==> config.mk <==
export PLATFORM = asap7
export DESIGN_NAME = alu_8bit
export DESIGN_NICKNAME = d
export VERILOG_FILES = /design/src/rtl/alu_8bit.sv
export SDC_FILE = /design/constraint.sdc
export NUM_CORES = 1
export LEC_CHECK = 0
export BUFFER_PORTS_ARGS = -buffer_cell BUFx2_ASAP7_75t_R
export CAP_MARGIN = 5
export CORE_MARGIN = 0.5
export CORE_UTILIZATION = 40
export CORNER = WC
export CTS_CLUSTER_DIAMETER = 50
export DETAILED_ROUTE_END_ITERATION = 10
export MAX_ROUTING_LAYER = M5
export PLACE_DENSITY = 0.64
export SLEW_MARGIN = 10
export SYNTH_ARGS = -nofsm -noshare
export SYNTH_HDL_FRONTEND = slang
export SYNTH_HIERARCHICAL = 1
export SYNTH_MINIMUM_KEEP_SIZE = 0
export SYNTH_SLANG_ARGS = --single-unit
==> constraint.sdc <==
# times in ps, capacitances in fF
create_clock -name clk -period 1519 [get_ports clk]
set_input_delay 75.95 -clock clk [delete_from_list [all_inputs] [get_ports clk]]
set_output_delay 75.95 -clock clk [all_outputs]
set_load 2 [all_outputs]
==> src/rtl/alu_8bit.sv <==
// Registered 8-bit ALU: add/sub, bitwise logic and shift units feed a result
// mux; result, carry and zero are captured in one register stage.

module alu_addsub (
  input  logic [7:0] i_a,
  input  logic [7:0] i_b,
  input  logic       i_sub,
  output logic [7:0] o_res,
  output logic       o_carry
);
  logic [8:0] w_sum;

  // Bit 8 of the 9-bit difference is the borrow, so one flag serves both ops.
  assign w_sum   = i_sub ? ({1'b0, i_a} - {1'b0, i_b}) : ({1'b0, i_a} + {1'b0, i_b});
  assign o_res   = w_sum[7:0];
  assign o_carry = w_sum[8];
endmodule

module alu_logic (
  input  logic [7:0] i_a,
  input  logic [7:0] i_b,
  input  logic [1:0] i_sel,
  output logic [7:0] o_res
);
  always_comb begin
    o_res = 8'h00;
    case (i_sel)
      2'b00: o_res = i_a & i_b;
      2'b01: o_res = i_a | i_b;
      2'b10: o_res = i_a ^ i_b;
      2'b11: o_res = ~i_a;
    endcase
  end
endmodule

module alu_shift (
  input  logic [7:0] i_a,
  input  logic       i_right,
  output logic [7:0] o_res,
  output logic       o_carry
);
  assign o_res   = i_right ? {1'b0, i_a[7:1]} : {i_a[6:0], 1'b0};
  assign o_carry = i_right ? i_a[0] : i_a[7];
endmodule

module alu_8bit (
  input  logic       clk,
  input  logic       rst_n,
  input  logic [7:0] a,
  input  logic [7:0] b,
  input  logic [2:0] opcode,
  output logic [7:0] out,
  output logic       carry,
  output logic       zero
);
  localparam logic [2:0] OP_ADD = 3'b000;
  localparam logic [2:0] OP_SUB = 3'b001;
  localparam logic [2:0] OP_AND = 3'b010;
  localparam logic [2:0] OP_OR  = 3'b011;
  localparam logic [2:0] OP_XOR = 3'b100;
  localparam logic [2:0] OP_NOT = 3'b101;
  localparam logic [2:0] OP_SHL = 3'b110;
  localparam logic [2:0] OP_SHR = 3'b111;

  logic [7:0] w_as_res, w_lg_res, w_sh_res, w_res;
  logic       w_as_c, w_sh_c, w_c;
  logic [7:0] r_out;
  logic       r_carry, r_zero;

  alu_addsub u_addsub (
    .i_a(a), .i_b(b), .i_sub(opcode[0]), .o_res(w_as_res), .o_carry(w_as_c)
  );

  // {opcode[2], opcode[0]} maps AND/OR/XOR/NOT onto 00/01/10/11.
  alu_logic u_logic (
    .i_a(a), .i_b(b), .i_sel({opcode[2], opcode[0]}), .o_res(w_lg_res)
  );

  alu_shift u_shift (
    .i_a(a), .i_right(opcode[0]), .o_res(w_sh_res), .o_carry(w_sh_c)
  );

  always_comb begin
    w_res = 8'h00;
    w_c   = 1'b0;
    case (opcode)
      OP_ADD, OP_SUB: begin w_res = w_as_res; w_c = w_as_c; end
      OP_AND, OP_OR,
      OP_XOR, OP_NOT: begin w_res = w_lg_res; w_c = 1'b0;   end
      OP_SHL, OP_SHR: begin w_res = w_sh_res; w_c = w_sh_c; end
    endcase
  end

  always_ff @(posedge clk) begin
    if (!rst_n) begin
      r_out   <= 8'h00;
      r_carry <= 1'b0;
      r_zero  <= 1'b1;
    end else begin
      r_out   <= w_res;
      r_carry <= w_c;
      r_zero  <= (w_res == 8'h00);
    end
  end

  assign out   = r_out;
  assign carry = r_carry;
  assign zero  = r_zero;
endmodule

; After elaboration in Yosys (flattened, before gate mapping)
; Index checks and enable logic that the tools add are counted.
; W data, S select, Z words.
[word_totals]
regBits = 10
inputBits = 21
output_inout_bits = 10
word_cells = 31
[classes]
addsub = 2
n_eq_ne = 10
muxes = 6
bitwise = 4
reduce_logical = 6
[ops]
columns = cell, count
row1 = $pmux W8 S4, 1
row2 = $pmux W8 S3, 1
row3 = $eq A3 B3 Y1 const B, 4
row4 = $add A8 B8 Y9, 1
row5 = $mux W9, 1
row6 = $sub A8 B8 Y9, 1
row7 = $and A8 B8 Y8, 1
row8 = $logic_not A8 Y1, 1
row9 = $mux W8, 1
row10 = $not A8 Y8, 1
row11 = $or A8 B8 Y8, 1
row12 = $xor A8 B8 Y8, 1
row13 = $eq A3 B2 Y1 const B, 2
row14 = $eq A2 B2 Y1 const B, 2
row15 = $reduce_or A2 Y1, 2
row16 = $reduce_or A4 Y1, 1
row17 = $eq A3 B1 Y1 const B, 1
row18 = $logic_not A3 Y1, 1
row19 = $pmux W1 S3, 1
row20 = $eq A2 B1 Y1 const B, 1
row21 = $logic_not A2 Y1, 1
row22 = $mux W1, 1

; Depth between registers and ports, before layout
; Gate-level depths: netlist (run 1).
[depth]
ltp_word = 4
mapped_depth = 17

; By module
; The synthesis (run 1) kept the hierarchy.
[modules_own_cells]
columns = module, n_inst, cells_each, area_per_inst_um2, seq_area_each_um2
row1 = alu_8bit, 1, 93, 10.425, 2.916
row2 = alu_addsub, 1, 68, 8.121, 0.000
row3 = alu_logic, 1, 35, 4.782, 0.000
row4 = alu_shift, 1, 17, 1.560, 0.000

; Worst setup path after synthesis (run 1)
; No wires, ideal clock.
[synth_timing]
kind = input port to flip-flop
start = input port opcode[0]
end = register r_zero, in the netlist zero
setup_ps = 28.1
t_arrival_ps = 688.0
required_time_ps = 1490.9
setup_slack_ps = 802.9
cell_stages = 17
n_path_buf = 0
path_cell_list = INVx1 -> AND2x2 -> XNOR2x2 -> FAx1 -> INVx1 -> FAx1 -> INVx1 -> MAJx2 -> MAJx2 -> MAJx2 -> MAJx2 -> XNOR2x2 -> INVx1 -> OA211x2 -> AO21x1 -> AND4x1 -> AO21x2
[synth_lines]
columns = item, line
row1 = from (decl), 51  ; input logic [2:0] opcode,
row2 = $mux W9, 14  ; assign w_sum = i_sub ? ({1'b0, i_a} - {1'b0, i_b}) : ({1'b0, i_a} + {1'b0, i_b});
row3 = named net w_as_res[7], 65  ; logic [7:0] w_as_res, w_lg_res, w_sh_res, w_res;
row4 = $pmux W8 S3, 86  ; case (opcode)
row5 = $logic_not A8 Y1, 102  ; r_zero <= (w_res == 8'h00);
row6 = to (signal assigned), 102
row7 = to (decl), 68  ; logic r_carry, r_zero;
; The timed path passes the listed nets, and every way through them passes these cells.
; A chain may end at the register's enable or synchronous reset.

; Worst setup path after layout (run 1)
; Ends and elaborated chain as after synthesis.

==> results of run 1 <==
[cells in the final DEF, fill, tap and decap left out, types with 8 or more instances in the layout]
| cell | n |
|---|---|
| XNOR2x2 | 12 |
| OAI21x1 | 10 |
| INVx1 | 26 |
| OR2x2 | 14 |
| NAND2x1 | 17 |
| AO21x2 | 11 |
| AND2x2 | 18 |
| AOI211x1 | 16 |
| AO21x1 | 8 |
| BUFx2 | 34 |
| OA211x2 | 19 |
| DFFHQNx1 | 10 |
[worst max-delay path, delay by kind of cell]
family,cells,cell delay [ps]
buf+inv,5,225
compound gates,3,96
simple gates,2,95
xor+xnor,2,85
fa+ha+maj,6,264
[metal layers]
metal / GRT usage / up-vias / routed length (µm)
M1: - / 782 / -
M2: 0.160 / 955 / 177
M3: 0.132 / 71 / 193
M4: 0.00742 / 15 / 23
M5: 0.0166 / 0 / 8
M6: - / 0 / 0
M7: - / - / 0
[metrics by stage]
stage               setup slack [ps]  instance area (µm²)  instances  hold slack [ps]   util
floorplan                        803                 24.9        213             80.9      -
global placement                 655                 27.5        295              111  0.449
detailed placement               645                 27.5        295              111  0.449
CTS                              710                 27.7        298             47.7  0.452
global route                     677                 27.7        298             43.9  0.452
finish                           706                 27.7        298             48.6  0.452
[cell families after synthesis]
family | count (synthesis)
AO/OA/AOI/OAI | 72
adder cells (fa/ha/maj) | 7
buffers and inverters | 39
XOR/XNOR | 17
flip-flops | 10
AND/OR/NAND/NOR | 68
[worst max path at each step]
stage | end | depth (start not counted) | startpoint | slack [ps]
3_3_place_gp | zero | 18 | opcode[0] | 655
5_1_grt | zero | 18 | opcode[0] | 677
4_1_cts | zero | 18 | opcode[0] | 710
2_1_floorplan | zero | 17 | opcode[0] | 803
6_report | zero | 18 | opcode[0] | 706
3_5_place_dp | zero | 18 | opcode[0] | 645
[state kept, by name, summed over array words and instances, names as in the netlist]
signal  cells
carry       1
out         8
zero        1
[area by class of cell]
type | instances | area share
Multi-Input combinational cell | 164 | 0.688
Sequential cell | 10 | 0.105
Timing Repair Buffer | 31 | 0.0815
Tap cell | 58 | 0.0610
Inverter | 32 | 0.0568
Clock buffer | 3 | 0.00789
[power by group through the flow]
stage	logic (mW)	registers [mW]	clock network, mW
floorplan	0.0148	0.00721	0
global placement	0.0178	0.00721	0
detailed placement	0.0178	0.00722	0
CTS	0.0178	0.00703	0.00329
global route	0.0186	0.00704	0.00358
finish	0.0177	0.00703	0.00322
==> results.sh, run 1 <==
export IMPL_status="finished clean"
export IMPL_ys_seq_elements=10
export IMPL_cts_max_path_buffers=2
export IMPL_cts_hold_buf=0
export IMPL_hold_path_cell_count=2
export IMPL_min_to="carry"
export IMPL_crit_type="primary input to flip-flop"
export IMPL_clk_pin_slew_ps=24
export IMPL_start_util=0.406
export IMPL_rsz0062_at_grt="no"
export IMPL_worst_slew_pin_slew_ps=217
export IMPL_io_pins=31
export IMPL_period_share=0.535
export IMPL_dp_hpwl_um=330
export IMPL_max_cap_violations=0
export IMPL_ys_flop_type="DFFHQNx1"
export IMPL_yosys_cell_count_top_type="INVx1"
export IMPL_seq_area_frac_synth=0.117
export IMPL_wl_um=402
export IMPL_crit_arrival_ps=849
export IMPL_ys_types=31
export IMPL_grt_pass1_wl_um=687
export IMPL_synth_compound_area_share=0.366
export IMPL_fin_nets=265
export IMPL_grt_usage=0.0851
export IMPL_avgViaCountPerCell=6.12
export IMPL_ff_latch_area_um2=2.92
export IMPL_netlist_top_cells_count="INVx1, OA211x2, AND2x2, NAND2x1, AOI211x1"
export IMPL_port_buffers=30
export IMPL_hp_class="primary input to flip-flop"
export IMPL_ctsResizeCount=0
export IMPL_synth_cells=213
export IMPL_finalWeightedCongestion=0.517
export IMPL_totalPowerFinal_mw=0.0280
export IMPL_crit_fanout=31
export IMPL_critPathSlowestCell="BUFx2"
export IMPL_chipHeight_um=8.89
export IMPL_remaining_drc_errors=0
export IMPL_finalSetupViolations=0
export IMPL_final_hold_violation_count=0
export IMPL_setup_tns_ps=0
export IMPL_required_ps=1555
export IMPL_p_comb_frac=0.633
export IMPL_synth_top_area_cell="DFFHQNx1"
export IMPL_cts_tree="done"
export IMPL_grt_max_degree=35
export IMPL_h_tree_depth=1
export IMPL_initialDrtViolationCount=54
export IMPL_wl_per_cell_um=1.35
export IMPL_synth_nets=236
export IMPL_synth_comb_area_leader="compound AO/OA/AOI/OAI gates"
export IMPL_switching_power_mw=0.0101
export IMPL_p_int_mw=0.0176
export IMPL_ant_nets=0
export IMPL_drv_slew=0
export IMPL_worstHoldStart="rst_n"
export IMPL_multiInputGateArea_um2=19.1
export IMPL_overflow=0
export IMPL_first_global_vias=1629
export IMPL_swShare=0.361
export IMPL_die_w_um=8.89
export IMPL_cp_start_kind="primary input"
export IMPL_period_needed_ps=813
export IMPL_numCtsBuffers=3
export IMPL_postCtsSetupBuffers=0
export IMPL_core_area_um2=61.3
export IMPL_root_buffer="BUFx2"
export IMPL_dieArea_um2=79.0
export IMPL_synth_area_per_cell_um2=0.117
export IMPL_p_per_area_mw_per_mm2=1010
export IMPL_vias=1823
export IMPL_slew_limit_headroom=0.322
export IMPL_syn_to_final_growth_pct=11.4
export IMPL_synth_warnings=35
export IMPL_synth_async_reset_ratio=0
export IMPL_dr_pass1_iters=2
export IMPL_power_share_clock=0.115
export IMPL_row_count=29
export IMPL_synth_top_area_frac=0.117
export IMPL_ys_top_cells_by_area="DFFHQNx1, AOI211x1, OA211x2, XNOR2x2, AND2x2"
export IMPL_netlist_area_um2=24.9
export IMPL_slowest_delay_ps=89
export IMPL_worstPathCellList="BUFx2 -> INVx1 -> AND2x2 -> XNOR2x2 -> FAx1 -> INVx1 -> FAx1 -> INVx1 -> MAJx2 -> MAJx2 -> MAJx2 -> MAJx2 -> XNOR2x2 -> INVx1 -> OA211x2 -> AO21x1 -> AND4x1 -> AO21x2"
export IMPL_nFillCells=353
export IMPL_synth_adder_area_share=0.0428
export IMPL_leakagePower_nw=274
export IMPL_synthSimpleGateAreaFrac=0.245
export IMPL_worstSetupEndpointType="flip-flop"
export IMPL_diodes=0
export IMPL_drive_gt1_frac=0.525
export IMPL_cts_sinks=10
export IMPL_p_seq_frac=0.251
export IMPL_fmax_mhz=1230
export IMPL_synth_xor_area_frac=0.111
export IMPL_peakVddDrop_uv=201
No activity file was read; power rests on OpenSTA's default activity.
==> inputs of run 2 (changes only) <==
==> constraint.sdc (replaced) <==
# times in ps, capacitances in fF
create_clock -name clk -period 808 [get_ports clk]
set_input_delay 40.4 -clock clk [delete_from_list [all_inputs] [get_ports clk]]
set_output_delay 40.4 -clock clk [all_outputs]
set_load 2 [all_outputs]
==> results.sh, run 2 (synthesis results as in run 1) <==
export IMPL_status="finished clean"
export IMPL_fin_nets=266
export IMPL_critPathSlowestCell="XNOR2x2"
export IMPL_dr_pass1_iters=3
export IMPL_use_m3=0.134
export IMPL_setup_tns_ps=0
export IMPL_dp_hpwl_um=323
export IMPL_drive_gt1_frac=0.527
export IMPL_die_w_um=8.89
export IMPL_leakagePower_nw=275
export IMPL_grt_m4_usage=0.00636
export IMPL_finalWeightedCongestion=0.510
export IMPL_root_buffer="BUFx2"
export IMPL_grt_pass1_wl_um=698
export IMPL_peakVddDrop_uv=385
export IMPL_grt_max_degree=31
export IMPL_initialDrtViolationCount=51
export IMPL_drv_slew=0
export IMPL_port_buffers=30
export IMPL_worstSetupEndpointType="flip-flop"
export IMPL_max_cap_violations=0
export IMPL_p_comb_frac=0.631
export IMPL_first_global_vias=1612
export IMPL_chipHeight_um=8.89
export IMPL_row_count=29
export IMPL_period_needed_ps=668
export IMPL_slowest_delay_ps=57
export IMPL_grt_m2_usage=0.162
export IMPL_numCtsBuffers=3
export IMPL_cts_tree="done"
export IMPL_required_ps=844
export IMPL_slew_limit_headroom=0.467
export IMPL_grt_usage=0.0860
export IMPL_finalSetupViolations=0
export IMPL_ctsResizeCount=0
export IMPL_postCtsSetupBuffers=0
export IMPL_final_hold_violation_count=0
export IMPL_avgViaCountPerCell=5.97
export IMPL_io_pins=31
export IMPL_start_util=0.406
export IMPL_p_int_mw=0.0331
export IMPL_cts_max_path_buffers=2
export IMPL_crit_type="primary input to flip-flop"
export IMPL_cp_start_kind="primary input"
export IMPL_p_per_area_mw_per_mm2=1880
export IMPL_worst_slew_pin_slew_ps=171
export IMPL_fmax_mhz=1500
export IMPL_cts_hold_buf=0
export IMPL_ant_nets=0
export IMPL_final_common_cell="BUFx2"
export IMPL_core_area_um2=61.3
export IMPL_swShare=0.362
export IMPL_cts_sinks=10
export IMPL_switching_power_mw=0.0189
export IMPL_vias=1786
export IMPL_largest_register_ffs=8
export IMPL_grt_busiest_layer="M2"
export IMPL_crit_fanout=6
export IMPL_critPathTopFamily="adder cells"
export IMPL_wl_per_cell_um=1.31
export IMPL_h_tree_depth=1
export IMPL_mostFrequentLayoutCells="BUFx2, INVx1, OA211x2"
export IMPL_hp_class="primary input to flip-flop"
export IMPL_dp_cells=296
export IMPL_dieArea_um2=79.0
export IMPL_worstPathCellList="BUFx2 -> INVx1 -> AND2x2 -> XNOR2x2 -> FAx1 -> INVx1 -> FAx1 -> INVx1 -> MAJx2 -> MAJx2 -> MAJx2 -> MAJx2 -> XNOR2x2 -> INVx1 -> OA211x2 -> AO21x1 -> AND4x1 -> AO21x2"
export IMPL_overflow=0
export IMPL_power_share_clock=0.117
export IMPL_diodes=0
export IMPL_rsz0062_at_grt="no"
export IMPL_p_seq_frac=0.252
export IMPL_period_share=0.827
export IMPL_remaining_drc_errors=0
export IMPL_path_buf_inv=5
export IMPL_clk_pin_slew_ps=25
export IMPL_wl_um=393
export IMPL_crit_arrival_ps=704
export IMPL_finalNonFillerCells=299
export IMPL_syn_to_final_growth_pct=11.7
[run 2: cell count changes in the layout (fill, tap and decap cells not counted)]
cell	delta
BUFx2	+1
[run 2: cell type report]
class,instances,area [µm²]
well taps,58,1.69
repair buffers,32,2.33
clock buffers,3,0.219
multi-input cells,164,19.1
fillers,351,33.5
inverters,32,1.57
flip-flops and latches,10,2.92
[run 2: through the flow]
step                power [mW]  cell area, µm²  setup WS, ps  hold slack (ps)   util
floorplan               0.0412            24.9           127             45.4      -
global placement        0.0466            27.6          76.9             75.5  0.450
detailed placement      0.0468            27.6          72.4             74.8  0.450
CTS                     0.0527            27.8           137             11.1  0.453
global route            0.0549            27.8           119             9.01  0.453
finish                  0.0523            27.8           140             11.7  0.453
[run 2: power by group through the flow]
stage                     clock network, mW  logic, mW  registers [mW]
after floorplan                           0     0.0277          0.0135
after global placement                    0     0.0331          0.0135
after detailed placement                  0     0.0332          0.0135
after CTS                           0.00625     0.0333          0.0132
after global routing                0.00687     0.0349          0.0132
final                               0.00614     0.0330          0.0132
[run 2: per-layer routing]
layer | vias to the layer above | part of all wire | wire length (µm)
M2 | 923 | 0.43 | 168
M3 | 61 | 0.49 | 194
M4 | 14 | 0.056 | 22
M5 | 0 | 0.020 | 8
M6 | 0 | 0 | 0
M7 | - | 0 | 0
M1 | 788 | - | -
[run 2: path summary, 6_finish.rpt]
path	start	end	slack (ps)	cells past startpoint
max	opcode[0]	zero	140	18
min	rst_n	carry	12	2
==> inputs of run 3 (changes only) <==
--- a/config.mk
+++ b/config.mk
@@ -13,7 +13,7 @@
 export CTS_CLUSTER_DIAMETER = 50
 export DETAILED_ROUTE_END_ITERATION = 10
 export MAX_ROUTING_LAYER = M5
-export PLACE_DENSITY = 0.64
+export PLACE_DENSITY = 0.67
 export SLEW_MARGIN = 10
 export SYNTH_ARGS = -nofsm -noshare
 export SYNTH_HDL_FRONTEND = slang
==> constraint.sdc (replaced) <==
# times in ps, capacitances in fF
create_clock -name clk -period 575 [get_ports clk]
set_input_delay 28.75 -clock clk [delete_from_list [all_inputs] [get_ports clk]]
set_output_delay 28.75 -clock clk [all_outputs]
set_load 2 [all_outputs]
==> results.sh, run 3 (synthesis results as in run 1) <==
export IMPL_p_per_area_mw_per_mm2=2590
export IMPL_wl_um=389
export IMPL_peakVddDrop_uv=562
export IMPL_use_m3=0.135
export IMPL_h_tree_depth=1
export IMPL_finalNonFillerCells=319
export IMPL_violations="negative setup slack"
export IMPL_grt_usage=0.0824
export IMPL_drive_gt1_frac=0.567
export IMPL_final_common_cell="BUFx2"
export IMPL_first_global_vias=1680
export IMPL_core_area_um2=61.3
export IMPL_worstHoldStart="rst_n"
export IMPL_avgViaCountPerCell=5.75
export IMPL_final_cell_area_um2=29.6
export IMPL_status="finished, violations left"
export IMPL_grt_busiest_layer="M2"
export IMPL_cp_start_kind="primary input"
export IMPL_fin_nets=286
export IMPL_grt_m4_usage=0.00901
export IMPL_cts_tree="done"
export IMPL_period_share=1.01
export IMPL_leakagePower_nw=304
export IMPL_initialDrtViolationCount=52
export IMPL_min_to="carry"
export IMPL_die_w_um=8.89
export IMPL_period_needed_ps=579
export IMPL_grt_max_degree=30
export IMPL_grt_m2_usage=0.150
export IMPL_max_cap_violations=0
export IMPL_diodes=0
export IMPL_overflow=0
export IMPL_finalSetupViolations=1
export IMPL_dp_cells=315
export IMPL_fmax_mhz=1730
export IMPL_io_pins=31
export IMPL_largest_register_ffs=8
export IMPL_mostFrequentLayoutCells="BUFx2, INVx1, OA211x2"
export IMPL_syn_to_final_growth_pct=19.1
export IMPL_hold_path_cell_count=3
export IMPL_row_count=29
export IMPL_placed_cell_area_um2=29.1
export IMPL_port_buffers=30
export IMPL_vias=1834
export IMPL_start_util=0.406
export IMPL_wl_per_cell_um=1.22
export IMPL_crit_arrival_ps=615
export IMPL_grt_pass1_wl_um=681
export IMPL_dieArea_um2=79.0
export IMPL_final_hold_violation_count=0
export IMPL_crit_fanout=2
export IMPL_cts_max_path_buffers=2
export IMPL_worstSetupEndpointType="flip-flop"
export IMPL_required_ps=611
export IMPL_post_place_ws_ps=-88.3
export IMPL_chipHeight_um=8.89
export IMPL_postCtsSetupBuffers=0
export IMPL_final_core_util=0.483
export IMPL_dr_pass1_iters=2
export IMPL_clk_pin_slew_ps=25
export IMPL_slew_limit_headroom=0.479
export IMPL_crit_type="primary input to flip-flop"
export IMPL_remaining_drc_errors=0
export IMPL_layout_setup_ws_ps=-3.96
export IMPL_rsz0062_at_grt="yes"
export IMPL_dp_hpwl_um=329
export IMPL_numCtsBuffers=3
export IMPL_root_buffer="BUFx2"
export IMPL_drv_slew=0
export IMPL_finalWeightedCongestion=0.523
export IMPL_worst_slew_pin_slew_ps=167
export IMPL_ant_nets=0
export IMPL_hp_class="primary input to flip-flop"
export IMPL_cts_sinks=10
==> run 3: cell count changes in the layout (fill, tap and decap cells not counted), sizes merged <==
cell  delta
BUF     +20
==> run 3: where the power goes <==
part           total, mW  internal [mW]  switching, mW  leakage [nW]
Combinational     0.0496         0.0271         0.0222           272
Clock            0.00854        0.00415        0.00438          2.83
Sequential        0.0185         0.0181       0.000378          29.2
Total             0.0766         0.0493         0.0270           304
==> run 3: cell type report <==
class	count	area [µm²]
Clock buffer	3	0.219
Timing Repair Buffer	52	4.07
Fill cell	345	31.7
Multi-Input combinational cell	164	19.1
Sequential cell	10	2.92
Inverter	32	1.63
Tap cell	58	1.69
==> run 3: worst max-delay path: stages <==
cell and delay, ps:
BUFx12f 21, INVx5 9, AND2x4 25, XNOR2x2 54, FAx1 33, INVx1 31, FAx1 43, INVx1 21
MAJx2 41, MAJx2 41, MAJx2 39, MAJx2 40, XNOR2x2 40, INVx1 12, OA211x2 35, AO21x1 28
AND4x1 42, AO21x2 30
==> run 3: worst max path at each step <==
stage,startpoint,endpoint,slack [ps],depth (start not counted)
2_1_floorplan,b[0],zero,-59,17
6_report,opcode[0],zero,-4,18
3_5_place_dp,opcode[0],zero,-88,18
3_3_place_gp,opcode[0],zero,-84,18
5_1_grt,opcode[0],zero,-21,18
4_1_cts,opcode[0],zero,-7,18
==> run 3: metal layers <==
metal | share of wire | wire length [µm]
M2 | 0.43 | 168
M3 | 0.50 | 196
M4 | 0.046 | 18
M5 | 0.015 | 6
M6 | 0 | 0
M7 | 0 | 0
==> run 3: per-stage QoR <==
stage | TNS (ps) | power (mW) | hold WS [ps]
floorplan | -116 | 0.0579 | 33.7
global placement | -304 | 0.0682 | 63.9
detailed placement | -326 | 0.0685 | 64.2
CTS | -8.77 | 0.0772 | 0.771
global route | -37.2 | 0.0805 | 25.1
finish | -3.96 | 0.0766 | 27.7
==> run 3: timing repair <==
item	in CTS	in global routing
endpoints found under the hold margin	0	1
pin swaps	1	0
hold buffers	0	1
setup endpoints to repair	2	2
resized for setup	8	0
